## src/rtl/qpd_multi_trigger_if.sv

```systemverilog
// qpd_multi_trigger_if: register-bank side controls and front-end trigger outputs for qpd_multi_trigger.
interface qpd_multi_trigger_if #(
    parameter int NUM_CH  = 4,
    parameter int CNT_W   = 16,
    parameter int PULSE_W = 8
);
    logic                        run;
    logic [NUM_CH-1:0]           arm;
    logic [NUM_CH-1:0]           stop;
    logic [NUM_CH-1:0]           periodic;
    logic [NUM_CH*CNT_W-1:0]     delay;
    logic [NUM_CH*PULSE_W-1:0]   pulse_len;
    logic                        clr_err;
    logic [NUM_CH-1:0]           trigger;
    logic [NUM_CH-1:0]           busy;
    logic [NUM_CH-1:0]           done;
    logic [NUM_CH-1:0]           overrun;
    modport master (
        output run, arm, stop, periodic, delay, pulse_len, clr_err,
        input  trigger, busy, done, overrun
    );
    modport slave (
        input  run, arm, stop, periodic, delay, pulse_len, clr_err,
        output trigger, busy, done, overrun
    );
endinterface

```

## src/rtl/qpd_multi_trigger.sv

```systemverilog
// qpd_multi_trigger: NUM_CH independent delayed trigger generators, one-shot or periodic.
// Optional TRIG_AUTOREARM_EN: a delay value differing from the last accepted one re-arms an idle channel.
module qpd_multi_trigger #(
    parameter int NUM_CH           = 4,
    parameter int CNT_W            = 16,
    parameter int PULSE_W          = 8,
    parameter int SAMPLE_FREQUENCY = 100000
) (
    input logic                sclock,
    input logic                rst,
    qpd_multi_trigger_if.slave bus
);
    typedef enum logic [1:0] {IDLE, COUNT, PULSE} state_t;

    if (SAMPLE_FREQUENCY <= 0) begin : g_bad_freq
        $error("SAMPLE_FREQUENCY must be positive");
    end

    for (genvar i = 0; i < NUM_CH; i++) begin : g_ch
        state_t             r_state, w_nstate;
        logic [CNT_W-1:0]   r_cnt, w_ncnt, r_sdelay, w_delay;
        logic [PULSE_W-1:0] r_pcnt, w_npcnt, r_slen, w_len;
        logic               r_sper, r_done, w_ndone, r_ovr, w_start;
        assign w_delay = bus.delay[i*CNT_W +: CNT_W];
        assign w_len   = (r_slen == '0) ? PULSE_W'(1) : r_slen;
`ifdef TRIG_AUTOREARM_EN
        logic [CNT_W-1:0] r_last;
        assign w_start = bus.run && !bus.stop[i] && r_state == IDLE && (bus.arm[i] || w_delay != r_last);
        always_ff @(posedge sclock) begin
            if (rst) r_last <= '0;
            else if (w_start) r_last <= w_delay;
        end
`else
        assign w_start = bus.run && !bus.stop[i] && r_state == IDLE && bus.arm[i];
`endif
        always_comb begin
            w_nstate = r_state;
            w_ncnt   = r_cnt;
            w_npcnt  = r_pcnt;
            w_ndone  = 1'b0;
            if (!bus.run || bus.stop[i]) begin
                w_nstate = IDLE;
            end else if (r_state == IDLE) begin
                w_nstate = w_start ? COUNT : IDLE;
                w_ncnt   = '0;
            end else if (r_state == COUNT) begin
                w_nstate = (r_cnt == r_sdelay) ? PULSE : COUNT;
                w_npcnt  = PULSE_W'(1);
                w_ncnt   = (r_cnt == r_sdelay) ? r_cnt : r_cnt + CNT_W'(1);
            end else if (r_pcnt == w_len) begin
                w_nstate = r_sper ? COUNT : IDLE;
                w_ncnt   = '0;
                w_ndone  = !r_sper;
            end else begin
                w_npcnt = r_pcnt + PULSE_W'(1);
            end
        end
        always_ff @(posedge sclock) begin
            if (rst) begin
                r_state  <= IDLE;
                r_cnt    <= '0;
                r_pcnt   <= '0;
                r_sdelay <= '0;
                r_slen   <= '0;
                r_sper   <= 1'b0;
                r_done   <= 1'b0;
                r_ovr    <= 1'b0;
            end else begin
                r_state <= w_nstate;
                r_cnt   <= w_ncnt;
                r_pcnt  <= w_npcnt;
                r_done  <= w_ndone;
                // a fresh overrun in the same cycle as clr_err must survive
                r_ovr   <= (bus.arm[i] && bus.run && r_state != IDLE) || (r_ovr && !bus.clr_err);
                if (w_start) begin
                    r_sdelay <= w_delay;
                    r_slen   <= bus.pulse_len[i*PULSE_W +: PULSE_W];
                    r_sper   <= bus.periodic[i];
                end
            end
        end
        assign bus.trigger[i] = (r_state == PULSE);
        assign bus.busy[i]    = (r_state != IDLE);
        assign bus.done[i]    = r_done;
        assign bus.overrun[i] = r_ovr;
    end
endmodule
```

## src/flat_wrapper.sv

```systemverilog
// flat-port wrapper written by rule: the top's interface ports become plain ports
module qpd_multi_trigger_flat 
#(
    parameter int NUM_CH           = 4,
    parameter int CNT_W            = 16,
    parameter int PULSE_W          = 8,
    parameter int SAMPLE_FREQUENCY = 100000
)
  (sclock, rst, bus_run, bus_arm, bus_stop, bus_periodic, bus_delay, bus_pulse_len, bus_clr_err, bus_trigger, bus_busy, bus_done, bus_overrun);
  qpd_multi_trigger_if #(.NUM_CH(NUM_CH), .CNT_W(CNT_W), .PULSE_W(PULSE_W)) bus_i ();
  input logic sclock;
  input logic rst;
  input wire logic [$bits(bus_i.run)-1:0] bus_run;
  input wire logic [$bits(bus_i.arm)-1:0] bus_arm;
  input wire logic [$bits(bus_i.stop)-1:0] bus_stop;
  input wire logic [$bits(bus_i.periodic)-1:0] bus_periodic;
  input wire logic [$bits(bus_i.delay)-1:0] bus_delay;
  input wire logic [$bits(bus_i.pulse_len)-1:0] bus_pulse_len;
  input wire logic [$bits(bus_i.clr_err)-1:0] bus_clr_err;
  output wire logic [$bits(bus_i.trigger)-1:0] bus_trigger;
  output wire logic [$bits(bus_i.busy)-1:0] bus_busy;
  output wire logic [$bits(bus_i.done)-1:0] bus_done;
  output wire logic [$bits(bus_i.overrun)-1:0] bus_overrun;
  assign bus_i.run = bus_run;
  assign bus_i.arm = bus_arm;
  assign bus_i.stop = bus_stop;
  assign bus_i.periodic = bus_periodic;
  assign bus_i.delay = bus_delay;
  assign bus_i.pulse_len = bus_pulse_len;
  assign bus_i.clr_err = bus_clr_err;
  assign bus_trigger = bus_i.trigger;
  assign bus_busy = bus_i.busy;
  assign bus_done = bus_i.done;
  assign bus_overrun = bus_i.overrun;
  qpd_multi_trigger #(.NUM_CH(NUM_CH), .CNT_W(CNT_W), .PULSE_W(PULSE_W), .SAMPLE_FREQUENCY(SAMPLE_FREQUENCY)) u_core (.sclock(sclock), .rst(rst), .bus(bus_i));
endmodule
```

## config.mk

```make
export PLATFORM = asap7
export DESIGN_NAME = qpd_multi_trigger_flat
export DESIGN_NICKNAME = d
export VERILOG_FILES = /design/src/rtl/qpd_multi_trigger_if.sv /design/src/rtl/qpd_multi_trigger.sv /design/src/flat_wrapper.sv
export SDC_FILE = /design/constraint.sdc
export NUM_CORES = 1
export LEC_CHECK = 0
export ABC_AREA = 1
export BUFFER_PORTS_ARGS = -buffer_cell BUFx2_ASAP7_75t_R
export CORE_MARGIN = 2.5
export CORE_UTILIZATION = 35
export CORNER = WC
export DETAILED_ROUTE_END_ITERATION = 8
export GPL_TIMING_DRIVEN = 0
export SLEW_MARGIN = 20
export SYNTH_ARGS = -nofsm -noshare
export SYNTH_HDL_FRONTEND = slang
export SYNTH_SLANG_ARGS = --single-unit
```

## constraint.sdc

```tcl
# times in ps, capacitances in fF
create_clock -name sclock -period 710 [get_ports sclock]
set_clock_uncertainty 5 [all_clocks]
set_input_delay 142 -clock sclock [delete_from_list [all_inputs] [get_ports sclock]]
set_output_delay 142 -clock sclock [all_outputs]
set_load 5 [all_outputs]
```

After elaboration in Yosys (flattened, before gate mapping)
Cells that the tools add are included.
{"block": "word_totals", "regBits": 212, "input_bits": 112, "output_inout_bits": 16}
{"block": "classes", "n_bitwise": 12, "mux": 52, "n_eq_ne": 24, "reduce_logical": 74, "addsub": 8}
{"op": "$mux 16", "n": 16}
{"op": "$mux 8", "n": 12}
{"op": "$add 16x1->16 const B", "n": 4}
{"op": "$eq 16x16->1", "n": 4}
{"op": "$add 8x1->8 const B", "n": 4}
{"op": "$eq 8x8->1", "n": 4}
{"op": "$logic_not 8->1", "n": 4}
{"op": "$mux 2", "n": 16}
{"op": "$logic_and 1x1->1", "n": 24}
{"op": "$reduce_and 3->1", "n": 8}
{"op": "$reduce_or 5->1", "n": 4}
{"op": "$ne 3x2->1 const B", "n": 4}
{"op": "$not 1->1", "n": 12}
{"op": "$reduce_bool 3->1", "n": 4}
{"op": "$logic_not 1->1", "n": 10}
{"op": "$eq 2x1->1 const B", "n": 4}
{"op": "$eq 2x2->1 const B", "n": 4}
{"op": "$logic_not 2->1", "n": 4}
{"op": "$logic_or 1x1->1", "n": 8}
{"op": "$mux 1", "n": 8}
{"op": "$ne 2x1->1 const B", "n": 4}
{"op": "$reduce_bool 2->1", "n": 4}
{"op": "$reduce_or 2->1", "n": 4}

Depth between registers and ports, before layout
Gate-level depths: netlist (run 1).
{"block": "logic_depth", "ltp_word": 6, "mapped_depth": 11, "ltp_nobuf": 11}

Least setup slack after synthesis (run 1)
Ideal clock, no wire load.
{"block": "synth_path", "kind": "reg-to-reg", "startpoint": "reg u_core.g_ch[3].r_state[1]", "endpoint": "reg u_core.g_ch[3].r_cnt[6]", "t_arrival_ps": 446.5, "stages_incl_launch_ff": 11, "setup_time_ps": 30.0, "setup_slack_ps": 228.5, "required_ps": 675.0, "path_cell_list": "DFFHQNx1 -> NAND2x2 -> NOR2x1 -> NAND2x1 -> NOR2x1 -> NAND3x1 -> OAI21x1 -> NOR2x2 -> BUFx12f -> NAND2x2 -> AOI21x1"}
{"block": "synth_via", "elab_chain_len": 3}
{"item": "start, declared", "line": "qpd_multi_trigger.sv:20", "text": "state_t r_state, w_nstate;"}
{"item": "start signal, assigned", "line": "qpd_multi_trigger.sv:69", "text": "r_state <= w_nstate;"}
{"item": "$eq 2x1->1 or $logic_not 2->1 (tied branches)", "line": "qpd_multi_trigger.sv:46, qpd_multi_trigger.sv:43"}
{"item": "$ne 3x2->1 (no line), or another cell as far along"}
{"item": "$reduce_and 3->1 (no line) or $mux 16 (tied branches)"}
{"item": "end signal, assigned", "line": "qpd_multi_trigger.sv:70", "text": "r_cnt <= w_ncnt;"}
{"item": "end, declared", "line": "qpd_multi_trigger.sv:21", "text": "logic [CNT_W-1:0] r_cnt, w_ncnt, r_sdelay, w_delay;"}
Several ways; a longest one is shown, not always the timed one.
A chain may end at the register's enable or synchronous reset.

Worst setup path in the final report (run 1)
{"block": "layout_path", "startpoint": "in bus_run", "endpoint": "reg u_core.g_ch[2].r_pcnt[5]"}
{"block": "layout_via", "elab_chain_len": 4}
{"item": "start, declared", "line": "flat_wrapper.sv:13", "text": "input wire logic [$bits(bus_i.run)-1:0] bus_run;"}
{"item": "$logic_not 1->1", "line": "qpd_multi_trigger.sv:41", "text": "if (!bus.run || bus.stop[i]) begin"}
{"item": "$logic_or 1x1->1", "line": "qpd_multi_trigger.sv:41"}
{"item": "$not 1->1 (no line)"}
{"item": "$reduce_and 3->1 (no line)"}
{"item": "end signal, assigned", "line": "qpd_multi_trigger.sv:71", "text": "r_pcnt <= w_npcnt;"}
{"item": "end, declared", "line": "qpd_multi_trigger.sv:22", "text": "logic [PULSE_W-1:0] r_pcnt, w_npcnt, r_slen, w_len;"}
No other way between the ends.

==> results of run 1 <==
worst reg2reg max path: stages (launching register included):
cell and delay (ps):
DFFHQNx1_ASAP7_75t_R 115, NAND2x2_ASAP7_75t_R 74, NOR2x1_ASAP7_75t_R 40, NAND2x1_ASAP7_75t_R 31, NOR2x1_ASAP7_75t_R 27, NAND3x1_ASAP7_75t_R 28, OAI21x1_ASAP7_75t_R 55, NOR2x2_ASAP7_75t_R 51
BUFx12f_ASAP7_75t_R 46, NAND2x2_ASAP7_75t_R 26, AOI21x1_ASAP7_75t_R 18
cells by family (layout without fill, tap and decap cells):
kind of cell / after synthesis / count (layout) / share of synthesized area (%)
AOI/OAI and AO/OA: 430 / 430 / 23.4
and+or+nand+nor: 648 / 648 / 30.2
xor gates and xnor gates: 83 / 83 / 6.46
DFF: 212 / 212 / 30.0
buffers and inverters: 369 / 522 / 9.92
worst max path at each step:
| stage | cells after the start | end | from |
|---|---|---|---|
| global placement | 7 | u_core.g_ch[2].r_pcnt[5] | bus_run |
| floorplan | 10 | u_core.g_ch[3].r_cnt[6] | u_core.g_ch[3].r_state[1] |
| global route | 7 | u_core.g_ch[2].r_pcnt[5] | bus_run |
| detailed placement | 7 | u_core.g_ch[2].r_pcnt[5] | bus_run |
| CTS | 7 | u_core.g_ch[2].r_pcnt[5] | bus_run |
| finish | 7 | u_core.g_ch[2].r_pcnt[5] | bus_run |
metrics by stage:
stage               instances  util [%]
finish                   2073      39.0
CTS                      2073      39.0
global route             2073      39.0
detailed placement       2046      37.9
global placement         2046      37.9
floorplan                1742         -
metal layers:
layer  share of wire [%]  GRT usage [%]  up-vias
M7                     0              0        -
M6                     0              0        0
M5                   3.9           1.66        8
M4                   7.4           1.83      129
M3                    49           14.3      605
M2                    40           15.1     7911
M1                     -              -     5816
sequential cells by signal, indices dropped and copies added (netlist names):
signal	flops
u_core.g_ch.r_sper	4
u_core.g_ch.r_sdelay	64
u_core.g_ch.r_state	8
u_core.g_ch.r_done	4
u_core.g_ch.r_cnt	64
u_core.g_ch.r_ovr	4
u_core.g_ch.r_slen	32
u_core.g_ch.r_pcnt	32
final cells by class:
class                   instances  share of cell area (%)
inverters                     244                    4.79
repair buffers                126                    4.05
multi-input cells            1161                    54.5
flip-flops and latches        212                    27.2
well taps                     178                    2.29
clock buffers                  24                    2.52
clock inverters                 3                   0.379
plain buffers                 125                    4.22
cell usage in the layout, fill, tap and decap left out, types with 48 or more instances in the layout:
master / n
NAND2x1_ASAP7_75t_R: 248
INVx1_ASAP7_75t_R: 232
DFFHQNx1_ASAP7_75t_R: 212
NOR2x1_ASAP7_75t_R: 172
AO21x1_ASAP7_75t_R: 76
AND2x2_ASAP7_75t_R: 78
OAI21x1_ASAP7_75t_R: 113
BUFx2_ASAP7_75t_R: 241
AOI21x1_ASAP7_75t_R: 123
AND3x1_ASAP7_75t_R: 50
NAND3x1_ASAP7_75t_R: 48
power by group:
part	internal, mW	switching [mW]	total, mW
logic	0.0352	0.0435	0.0810
clock network	0.132	0.110	0.243
registers	0.287	0.00532	0.293
total	0.454	0.159	0.617
==> flow_summary.json, run 1 <==
{
  "outcome": "finished, final reports clean",
  "leakage_nw": 2930,
  "tritoncts.num_buffers": 16,
  "h-tree-depth": 1,
  "boundaryPins": 128,
  "gp_routability_congestion": 0.557,
  "timing.critical_path.buf_inv": 3,
  "synth_top_cell_by_area": "DFFHQNx1_ASAP7_75t_R",
  "drtIter0Drc": 173,
  "ctsRootBufferMaster": "BUFx8_ASAP7_75t_R",
  "detail_route.wirelength_mm": 5.00,
  "timing.rr.start": "u_core.g_ch[3].r_state[1]",
  "hold_path_class": "primary input to flop",
  "r2r_end": "u_core.g_ch[3].r_cnt[10]",
  "synth.net_count": 1854,
  "grt_pass1_vias": 13537,
  "cts.reportedPaths.clkPinSlew_ps": 23,
  "regToRegSetupSlack_ps": 172,
  "dieHeight_um": 29.3,
  "fillers": 2902,
  "totalNegativeSetupSlack_ps": 0,
  "detailroute.via_count": 14469,
  "seq_area_frac_synth_pct": 30.0,
  "port_buffers": 126,
  "number_of_gates_resized_after_cts": 0,
  "yosys_synthesis_warning_count": 1,
  "drtAntennaViolNets": 0,
  "global_route.overflow_total": 0,
  "synth.distinct_cells": 32,
  "detailedPlacementHpwl_mm": 3.91,
  "postSynthRegisterBits": 212,
  "drc": 0,
  "grt_setup_unrepaired": "no",
  "floorplan.rows": 89,
  "yosys-top-cells-area": "DFFHQNx1_ASAP7_75t_R, NAND2x1_ASAP7_75t_R, NOR2x1_ASAP7_75t_R",
  "cp_slowest_cell": "INVx1_ASAP7_75t_R",
  "cts.repair_timing.setup_buffer_count": 0,
  "yosysMostFrequentCell": "NAND2x1_ASAP7_75t_R",
  "worst_ep_arrival_time_ps": 650,
  "ys_dominant_reg_cell": "DFFHQNx1_ASAP7_75t_R",
  "route.m4.wl_um": 371,
  "fin_area_um2": 227,
  "clock_tree.buffer_depth": 3,
  "power_per_cell_area_mw_per_mm2": 2720,
  "power_mw": 0.617,
  "tritoncts": "built",
  "fp.dieArea_um2": 856,
  "horizontal_die_dimension_um": 29.3,
  "slew_violations": 0,
  "worst_hold_startpoint": "bus_delay[55]",
  "wl_per_cell_um": 2.41,
  "layout-area-overhead-vs-synth_pct": 10.2,
  "clk-insertion-delay-late_ps": 127,
  "post_dp_cell_area_um2": 220,
  "reg2regPathDepth": 10,
  "fin_hold_ws_ps": 67.4,
  "cts.hold.buffers_added": 0,
  "grt_max_degree": 21,
  "post-route-period-util_pct": 78.6,
  "antennaDiodeCount": 0,
  "cpLargestDelayFamily": "buffers and inverters",
  "worst_slew_pin_slew_ps": 183,
  "timing.critical_path.required_ps": 802,
  "clkSinkCount": 212,
  "syn-mean-instance-area_um2": 0.118,
  "floorplan.initialDensity_pct": 35.4,
  "area_taken_by_multi_input_logic_gates_um2": 124,
  "syn_inst": 1742,
  "max-vdd-ir-drop_mv": 1.38,
  "groute.usage.overall_pct": 6.83,
  "first_pass_iters": 3,
  "core-area_um2": 581,
  "final_nets": 1998,
  "detail_route.vias_per_cell": 6.98,
  "crit_type": "primary input to flop",
  "timing.critical_path.cells": "BUFx2, INVx1, NOR2x1, INVx1, AOI21x1, OR2x2, AOI21x1",
  "wire_length_of_the_first_global_routing_pass_mm": 7.49,
  "slack_of_the_critical_path_ps": 152,
  "worst-path-max-fanout": 9,
  "ff_latch_area_um2": 61.8,
  "synth.cells.most_frequent": "NAND2x1_ASAP7_75t_R, INVx1_ASAP7_75t_R, DFFHQNx1_ASAP7_75t_R",
  "report.final.hold_viol_count": 0,
  "maxClockFrequency_mhz": 1790,
  "synthesis.area_um2": 206,
  "hold_end": "u_core.g_ch[3].r_sdelay[7]",
  "drt-m2-wl_mm": 1.97,
  "worstSetupEndpointType": "flop",
  "detailedPlace.worstSlack_ps": 9.15,
  "area_share_of_the_leading_cell_type_in_the_synthesized_netlist_pct": 30.0,
  "finalSetupViolations": 0,
  "max-slew-margin-rel_pct": 42.9,
  "start_kind": "primary input",
  "min_delay_path_depth": 3,
  "m3RoutedLength_mm": 2.46,
  "max_cap_violations": 0,
  "crit_path_max_incr_delay_ps": 99,
  "async_flop_share_pct": 0,
  "post_route_cells_drive_above_1_share_pct": 29.1,
  "period_needed_ps": 558
}
(Power assumes the default switching activity.)
==> run 2: changes to the inputs <==
--- a/config.mk
+++ b/config.mk
@@ -5,7 +5,7 @@
 export SDC_FILE = /design/constraint.sdc
 export NUM_CORES = 1
 export LEC_CHECK = 0
-export ABC_AREA = 1
+export ABC_AREA = 0
 export BUFFER_PORTS_ARGS = -buffer_cell BUFx2_ASAP7_75t_R
 export CORE_MARGIN = 2.5
 export CORE_UTILIZATION = 35
==> constraint.sdc (replaced) <==
# times in ps, capacitances in fF
create_clock -name sclock -period 530 [get_ports sclock]
set_clock_uncertainty 5 [all_clocks]
set_input_delay 106 -clock sclock [delete_from_list [all_inputs] [get_ports sclock]]
set_output_delay 106 -clock sclock [all_outputs]
set_load 5 [all_outputs]
==> flow_summary.json, run 2 <==
{
  "outcome": "finished, final reports clean",
  "clk-insertion-delay-late_ps": 119,
  "seq_area_frac_synth_pct": 35.3,
  "slew_violations": 0,
  "layout-area-overhead-vs-synth_pct": 13.7,
  "core-area_um2": 494,
  "grt_pass1_vias": 11869,
  "synthesis.area_um2": 175,
  "synth.distinct_cells": 37,
  "grt_setup_unrepaired": "yes",
  "dieHeight_um": 27.4,
  "ys_dominant_reg_cell": "DFFHQNx1_ASAP7_75t_R",
  "antennaDiodeCount": 0,
  "start_kind": "flop",
  "detailroute.via_count": 13011,
  "clkSinkCount": 212,
  "report.final.hold_viol_count": 0,
  "fin_hold_ws_ps": 43.2,
  "detailedPlacementHpwl_mm": 3.23,
  "timing.rr.start": "u_core.g_ch[1].r_cnt[11]",
  "final-instance-count-excl-fill": 1765,
  "totalNegativeSetupSlack_ps": 0,
  "synth_top_cell_by_area": "DFFHQNx1_ASAP7_75t_R",
  "ctsRootBufferMaster": "BUFx8_ASAP7_75t_R",
  "layout.cells.most_common": "BUFx2_ASAP7_75t_R",
  "r2r_end": "u_core.g_ch[1].r_state[0]",
  "floorplan.rows": 82,
  "regToRegSetupSlack_ps": 0.3,
  "synth.cells.most_frequent": "DFFHQNx1_ASAP7_75t_R, BUFx2_ASAP7_75t_R, NAND2x1_ASAP7_75t_R",
  "floorplan.initialDensity_pct": 35.5,
  "max-vdd-ir-drop_mv": 1.66,
  "worst_slew_pin_slew_ps": 164,
  "leakage_nw": 2700,
  "horizontal_die_dimension_um": 27.4,
  "period_needed_ps": 530,
  "worst_ep_arrival_time_ps": 632,
  "groute.usage.overall_pct": 6.47,
  "drtAntennaViolNets": 0,
  "detail_route.vias_per_cell": 7.37,
  "detail_route.wirelength_mm": 4.22,
  "h-tree-depth": 1,
  "layout_common_cells": "BUFx2_ASAP7_75t_R, DFFHQNx1_ASAP7_75t_R, NAND2x1_ASAP7_75t_R",
  "min_delay_path_depth": 4,
  "reg2regPathDepth": 9,
  "yosys_synthesis_warning_count": 1,
  "clock_tree.buffer_depth": 3,
  "final_util_pct": 40.3,
  "area_share_of_the_leading_cell_type_in_the_synthesized_netlist_pct": 35.3,
  "grt_max_degree": 22,
  "async_flop_share_pct": 0,
  "tritoncts.num_buffers": 15,
  "worst-path-max-fanout": 3,
  "yosys-top-cells-area": "DFFHQNx1_ASAP7_75t_R, BUFx2_ASAP7_75t_R, OA211x2_ASAP7_75t_R",
  "cts.hold.buffers_added": 0,
  "fillers": 2468,
  "crit_type": "flop to flop",
  "port_buffers": 127,
  "gp_routability_congestion": 0.560,
  "wl_per_cell_um": 2.39,
  "top_regs": "u_core.g_ch.r_cnt: 64 flops, u_core.g_ch.r_sdelay: 64 flops",
  "global_route.overflow_total": 0,
  "power_mw": 0.812,
  "first_pass_iters": 4,
  "post_route_cells_drive_above_1_share_pct": 42.1,
  "syn-mean-instance-area_um2": 0.124,
  "finalSetupViolations": 0,
  "post-route-period-util_pct": 99.9,
  "syn_inst": 1411,
  "wire_length_of_the_first_global_routing_pass_mm": 6.36,
  "worst_hold_startpoint": "bus_stop[0]",
  "final_nets": 1706,
  "drtIter0Drc": 272,
  "worstSetupEndpointType": "flop",
  "hold_end": "u_core.g_ch[0].r_state[1]",
  "fp.dieArea_um2": 749,
  "postSynthRegisterBits": 212,
  "tritoncts": "built",
  "dpl.cell_count": 1702,
  "boundaryPins": 128,
  "max_cap_violations": 0,
  "cts.reportedPaths.clkPinSlew_ps": 25,
  "hold_path_class": "primary input to flop",
  "drc": 0,
  "synth.net_count": 1523,
  "max-slew-margin-rel_pct": 48.8,
  "timing.critical_path.required_ps": 633,
  "power_per_cell_area_mw_per_mm2": 4080,
  "maxClockFrequency_mhz": 1890,
  "yosysMostFrequentCell": "DFFHQNx1_ASAP7_75t_R"
}
[run 2: changes by cell type in the layout (fill, tap and decap cells not counted), moves of 36 or more]
cell and delta:
OA211x2_ASAP7_75t_R +62, NAND2x1_ASAP7_75t_R -103, AND2x2_ASAP7_75t_R -36, BUFx2_ASAP7_75t_R +100
NOR2x1_ASAP7_75t_R -131, OR3x1_ASAP7_75t_R +49, NAND3x1_ASAP7_75t_R -47, OAI21x1_ASAP7_75t_R -86
INVx1_ASAP7_75t_R -91, AOI21x1_ASAP7_75t_R -87
[run 2: layout make-up]
cell class                 count  area (um2)  share of cell area (%)
buffer                       187        13.9                    6.97
clock buffer                  20        5.51                    2.77
clock inverter                 4       0.539                   0.271
inverter                     141        6.17                    3.10
multi-input combinational    869        93.8                    47.1
sequential                   212        61.8                    31.1
tap                          164        4.78                    2.40
timing repair buffer         168        12.5                    6.30
[run 2: layer usage]
layer | GRT usage [%] | share of wire (%) | up-vias | routed length [um]
M7 | 0 | 0 | - | 0
M6 | 0 | 0 | 0 | 0
M5 | 1.82 | 4.4 | 0 | 185
M4 | 2.44 | 8.9 | 105 | 376
M3 | 12.3 | 45 | 586 | 1900
M2 | 15.0 | 42 | 7168 | 1760
M1 | - | - | 5152 | -
[run 2: worst max path at each step]
| stage | start | endpoint | slack (ps) | cells after the start |
|---|---|---|---|---|
| 3_3_place_gp | u_core.g_ch[1].r_cnt[11] | u_core.g_ch[1].r_cnt[15] | -71 | 9 |
| 5_1_grt | u_core.g_ch[1].r_cnt[13] | u_core.g_ch[1].r_cnt[5] | -10 | 8 |
| 6_report | u_core.g_ch[1].r_cnt[11] | u_core.g_ch[1].r_state[0] | 0.3 | 9 |
| 4_1_cts | u_core.g_ch[1].r_sdelay[13] | u_core.g_ch[1].r_cnt[3] | -6 | 9 |
| 3_5_place_dp | u_core.g_ch[1].r_cnt[11] | u_core.g_ch[1].r_cnt[15] | -66 | 9 |
| 2_1_floorplan | u_core.g_ch[1].r_cnt[1] | u_core.g_ch[1].r_cnt[6] | -21 | 9 |
[run 2: timing repair]
item / CTS / global route
cloned: 1 / 0
setup endpoints to repair: 31 / 51
setup buffers: 26 / 14
pin swaps: 6 / 8
gates resized for setup: 10 / 11
[run 2: logic make-up after synthesis]
| family | count (synthesis) | synth area share (%) |
|---|---|---|
| and+or+nand+nor | 453 | 23.8 |
| AOI/OAI and AO/OA | 348 | 23.3 |
| buffers and inverters | 330 | 11.4 |
| DFF | 212 | 35.3 |
| xor gates and xnor gates | 68 | 6.23 |
[run 2: where the power goes]
group	switching, mW	internal, mW	total, mW
Sequential	0.00941	0.387	0.396
Clock	0.138	0.174	0.312
Combinational	0.0438	0.0573	0.103
[run 2: stage by stage]
step	instance area, um2	setup WS, ps
global route	199	-10.2
global placement	189	-71.1
detailed placement	189	-66.3
floorplan	175	-20.7
finish	199	0.297
CTS	198	-5.93
[run 2: critical path, stage by stage (launching register included)]
cell and delay (ps):
DFFHQNx1_ASAP7_75t_R 95, XOR2x2_ASAP7_75t_R 51, OR4x1_ASAP7_75t_R 56, OR5x1_ASAP7_75t_R 61, OR5x1_ASAP7_75t_R 87, BUFx2_ASAP7_75t_R 47
NAND2x1_ASAP7_75t_R 21, AOI21x1_ASAP7_75t_R 17, OA211x2_ASAP7_75t_R 51, BUFx2_ASAP7_75t_R 30
==> run 3: changes to the inputs <==
--- a/config.mk
+++ b/config.mk
@@ -12,6 +12,7 @@
 export CORNER = WC
 export DETAILED_ROUTE_END_ITERATION = 8
 export GPL_TIMING_DRIVEN = 0
+export MAX_ROUTING_LAYER = M5
 export SLEW_MARGIN = 20
 export SYNTH_ARGS = -nofsm -noshare
 export SYNTH_HDL_FRONTEND = slang
==> flow_summary.json, run 3 (synthesis results as in run 2) <==
{
  "outcome": "finished with violations",
  "violations": "setup timing",
  "floorplan.rows": 82,
  "h-tree-depth": 1,
  "timing.critical_path.cells": "XOR2x2, OR4x1, OR5x1, OR5x1, BUFx2, NAND2x1, AOI21x1, OA211x2, BUFx2",
  "slew_violations": 0,
  "wl_per_cell_um": 2.39,
  "global_route.overflow_total": 0,
  "detail_route.wirelength_mm": 4.21,
  "grt_max_degree": 22,
  "groute.usage.overall_pct": 8.41,
  "post_route_cells_drive_above_1_share_pct": 42.0,
  "slack_of_the_critical_path_ps": -1.08,
  "timing.critical_path.required_ps": 632,
  "max-slew-margin-rel_pct": 47.0,
  "core-area_um2": 494,
  "layout-area-overhead-vs-synth_pct": 13.7,
  "power_mw": 0.812,
  "grt_pass1_vias": 11830,
  "detailedPlacementHpwl_mm": 3.23,
  "crit_path_max_incr_delay_ps": 94,
  "maxClockFrequency_mhz": 1880,
  "cp_slowest_cell": "DFFHQNx1_ASAP7_75t_R",
  "hold_end": "u_core.g_ch[0].r_state[1]",
  "antennaDiodeCount": 0,
  "dieHeight_um": 27.4,
  "floorplan.initialDensity_pct": 35.5,
  "worst_hold_startpoint": "bus_stop[0]",
  "first_pass_iters": 4,
  "reg2regPathDepth": 9,
  "layout_common_cells": "BUFx2_ASAP7_75t_R, DFFHQNx1_ASAP7_75t_R, NAND2x1_ASAP7_75t_R",
  "worst_ep_arrival_time_ps": 633,
  "top_regs": "u_core.g_ch.r_cnt: 64 flops, u_core.g_ch.r_sdelay: 64 flops",
  "max_cap_violations": 0,
  "ctsRootBufferMaster": "BUFx8_ASAP7_75t_R",
  "report.final.hold_viol_count": 0,
  "post-route-period-util_pct": 100,
  "drtAntennaViolNets": 0,
  "route.m4.wl_um": 367,
  "final_nets": 1705,
  "wire_length_of_the_first_global_routing_pass_mm": 6.37,
  "grt_setup_unrepaired": "yes",
  "hold_path_class": "primary input to flop",
  "worstSetupEndpointType": "flop",
  "regToRegSetupSlack_ps": -1,
  "tritoncts": "built",
  "leakage_nw": 2710,
  "detailedPlace.worstSlack_ps": -66.4,
  "clock_tree.buffer_depth": 3,
  "crit_type": "flop to flop",
  "fin_hold_ws_ps": 45.5,
  "tritoncts.num_buffers": 15,
  "m3RoutedLength_mm": 1.90,
  "power_per_cell_area_mw_per_mm2": 4080,
  "max-vdd-ir-drop_mv": 1.67,
  "clkSinkCount": 212,
  "min_delay_path_depth": 4,
  "worst-path-max-fanout": 3,
  "gp_routability_congestion": 0.605,
  "r2r_end": "u_core.g_ch[1].r_state[0]",
  "port_buffers": 127,
  "drt-m2-wl_mm": 1.77,
  "start_kind": "flop",
  "period_needed_ps": 531,
  "cts.reportedPaths.clkPinSlew_ps": 22,
  "clk-insertion-delay-late_ps": 119,
  "layout.cells.most_common": "BUFx2_ASAP7_75t_R",
  "detailroute.via_count": 12948,
  "finalSetupViolations": 1,
  "detail_route.vias_per_cell": 7.34,
  "drc": 0,
  "boundaryPins": 128,
  "timing.rr.start": "u_core.g_ch[1].r_cnt[11]",
  "worst_slew_pin_slew_ps": 170,
  "drtIter0Drc": 290,
  "horizontal_die_dimension_um": 27.4,
  "fp.dieArea_um2": 749
}
-- run 3: cell types whose count changed in the layout (fill, tap and decap cells not counted) --
cell / delta
NOR3x2_ASAP7_75t_R: -1
BUFx4f_ASAP7_75t_R: +1
BUFx6f_ASAP7_75t_R: +1
BUFx3_ASAP7_75t_R: -3
AND3x4_ASAP7_75t_R: +1
AND3x2_ASAP7_75t_R: -1
NOR3x1_ASAP7_75t_R: +1
-- run 3: through the flow --
step,instances,cell area [um2],util (%),TNS (ps)
floorplan,1411,175,-,-156
global placement,1702,189,38.3,-1319
detailed placement,1702,189,38.3,-1325
CTS,1752,198,40.0,-26.5
global route,1764,199,40.3,-73.0
finish,1764,199,40.3,-1.08
-- run 3: where the power goes --
group          switching (mW)  internal, mW
logic                  0.0437        0.0571
registers             0.00944         0.387
clock network           0.138         0.174
total                   0.191         0.618
-- run 3: metal layers --
metal	share of wire, %	vias up	GRT usage, %
M2	42	7099	14.9
M6	0	0	-
M7	0	-	-
M5	4.2	0	1.68
M3	45	597	12.4
M1	-	5151	-
M4	8.7	101	2.42
-- run 3: worst max-delay path by stage --
stage                                           start                        end  slack, ps  depth (start not counted)
final                        u_core.g_ch[1].r_cnt[11]  u_core.g_ch[1].r_state[0]         -1                          9
after global routing         u_core.g_ch[1].r_cnt[13]   u_core.g_ch[1].r_cnt[15]        -12                          8
after CTS                 u_core.g_ch[1].r_sdelay[13]    u_core.g_ch[1].r_cnt[3]         -6                          9
after detailed placement     u_core.g_ch[1].r_cnt[11]   u_core.g_ch[1].r_cnt[15]        -66                          9
after global placement       u_core.g_ch[1].r_cnt[11]   u_core.g_ch[1].r_cnt[15]        -71                          9
after floorplan               u_core.g_ch[1].r_cnt[1]    u_core.g_ch[1].r_cnt[6]        -21                          9
-- run 3: layout make-up --
cell class,count,area [um2]
flip-flops and latches,212,61.8
multi-input cells,869,93.8
well taps,164,4.78
plain buffers,186,13.9
clock buffers,20,5.51
repair buffers,168,12.5
inverters,141,6.17
fillers,2469,295
clock inverters,4,0.539
-- run 3: repair_timing --
| item | in CTS | in global routing |
|---|---|---|
| gates cloned | 1 | 1 |
| hold buffers | 0 | 0 |
| resized for setup | 10 | 14 |
| setup buffers | 26 | 13 |
| pin swaps | 6 | 10 |
| setup endpoints to repair | 31 | 51 |
-- run 3: worst max-delay path: cells and delay by family, from the launching register on --
kind / cells / cell delay (ps)
simple gates: 4 / 226
flops: 1 / 94
buf+inv: 2 / 78
compound gates: 2 / 68
xor+xnor: 1 / 49
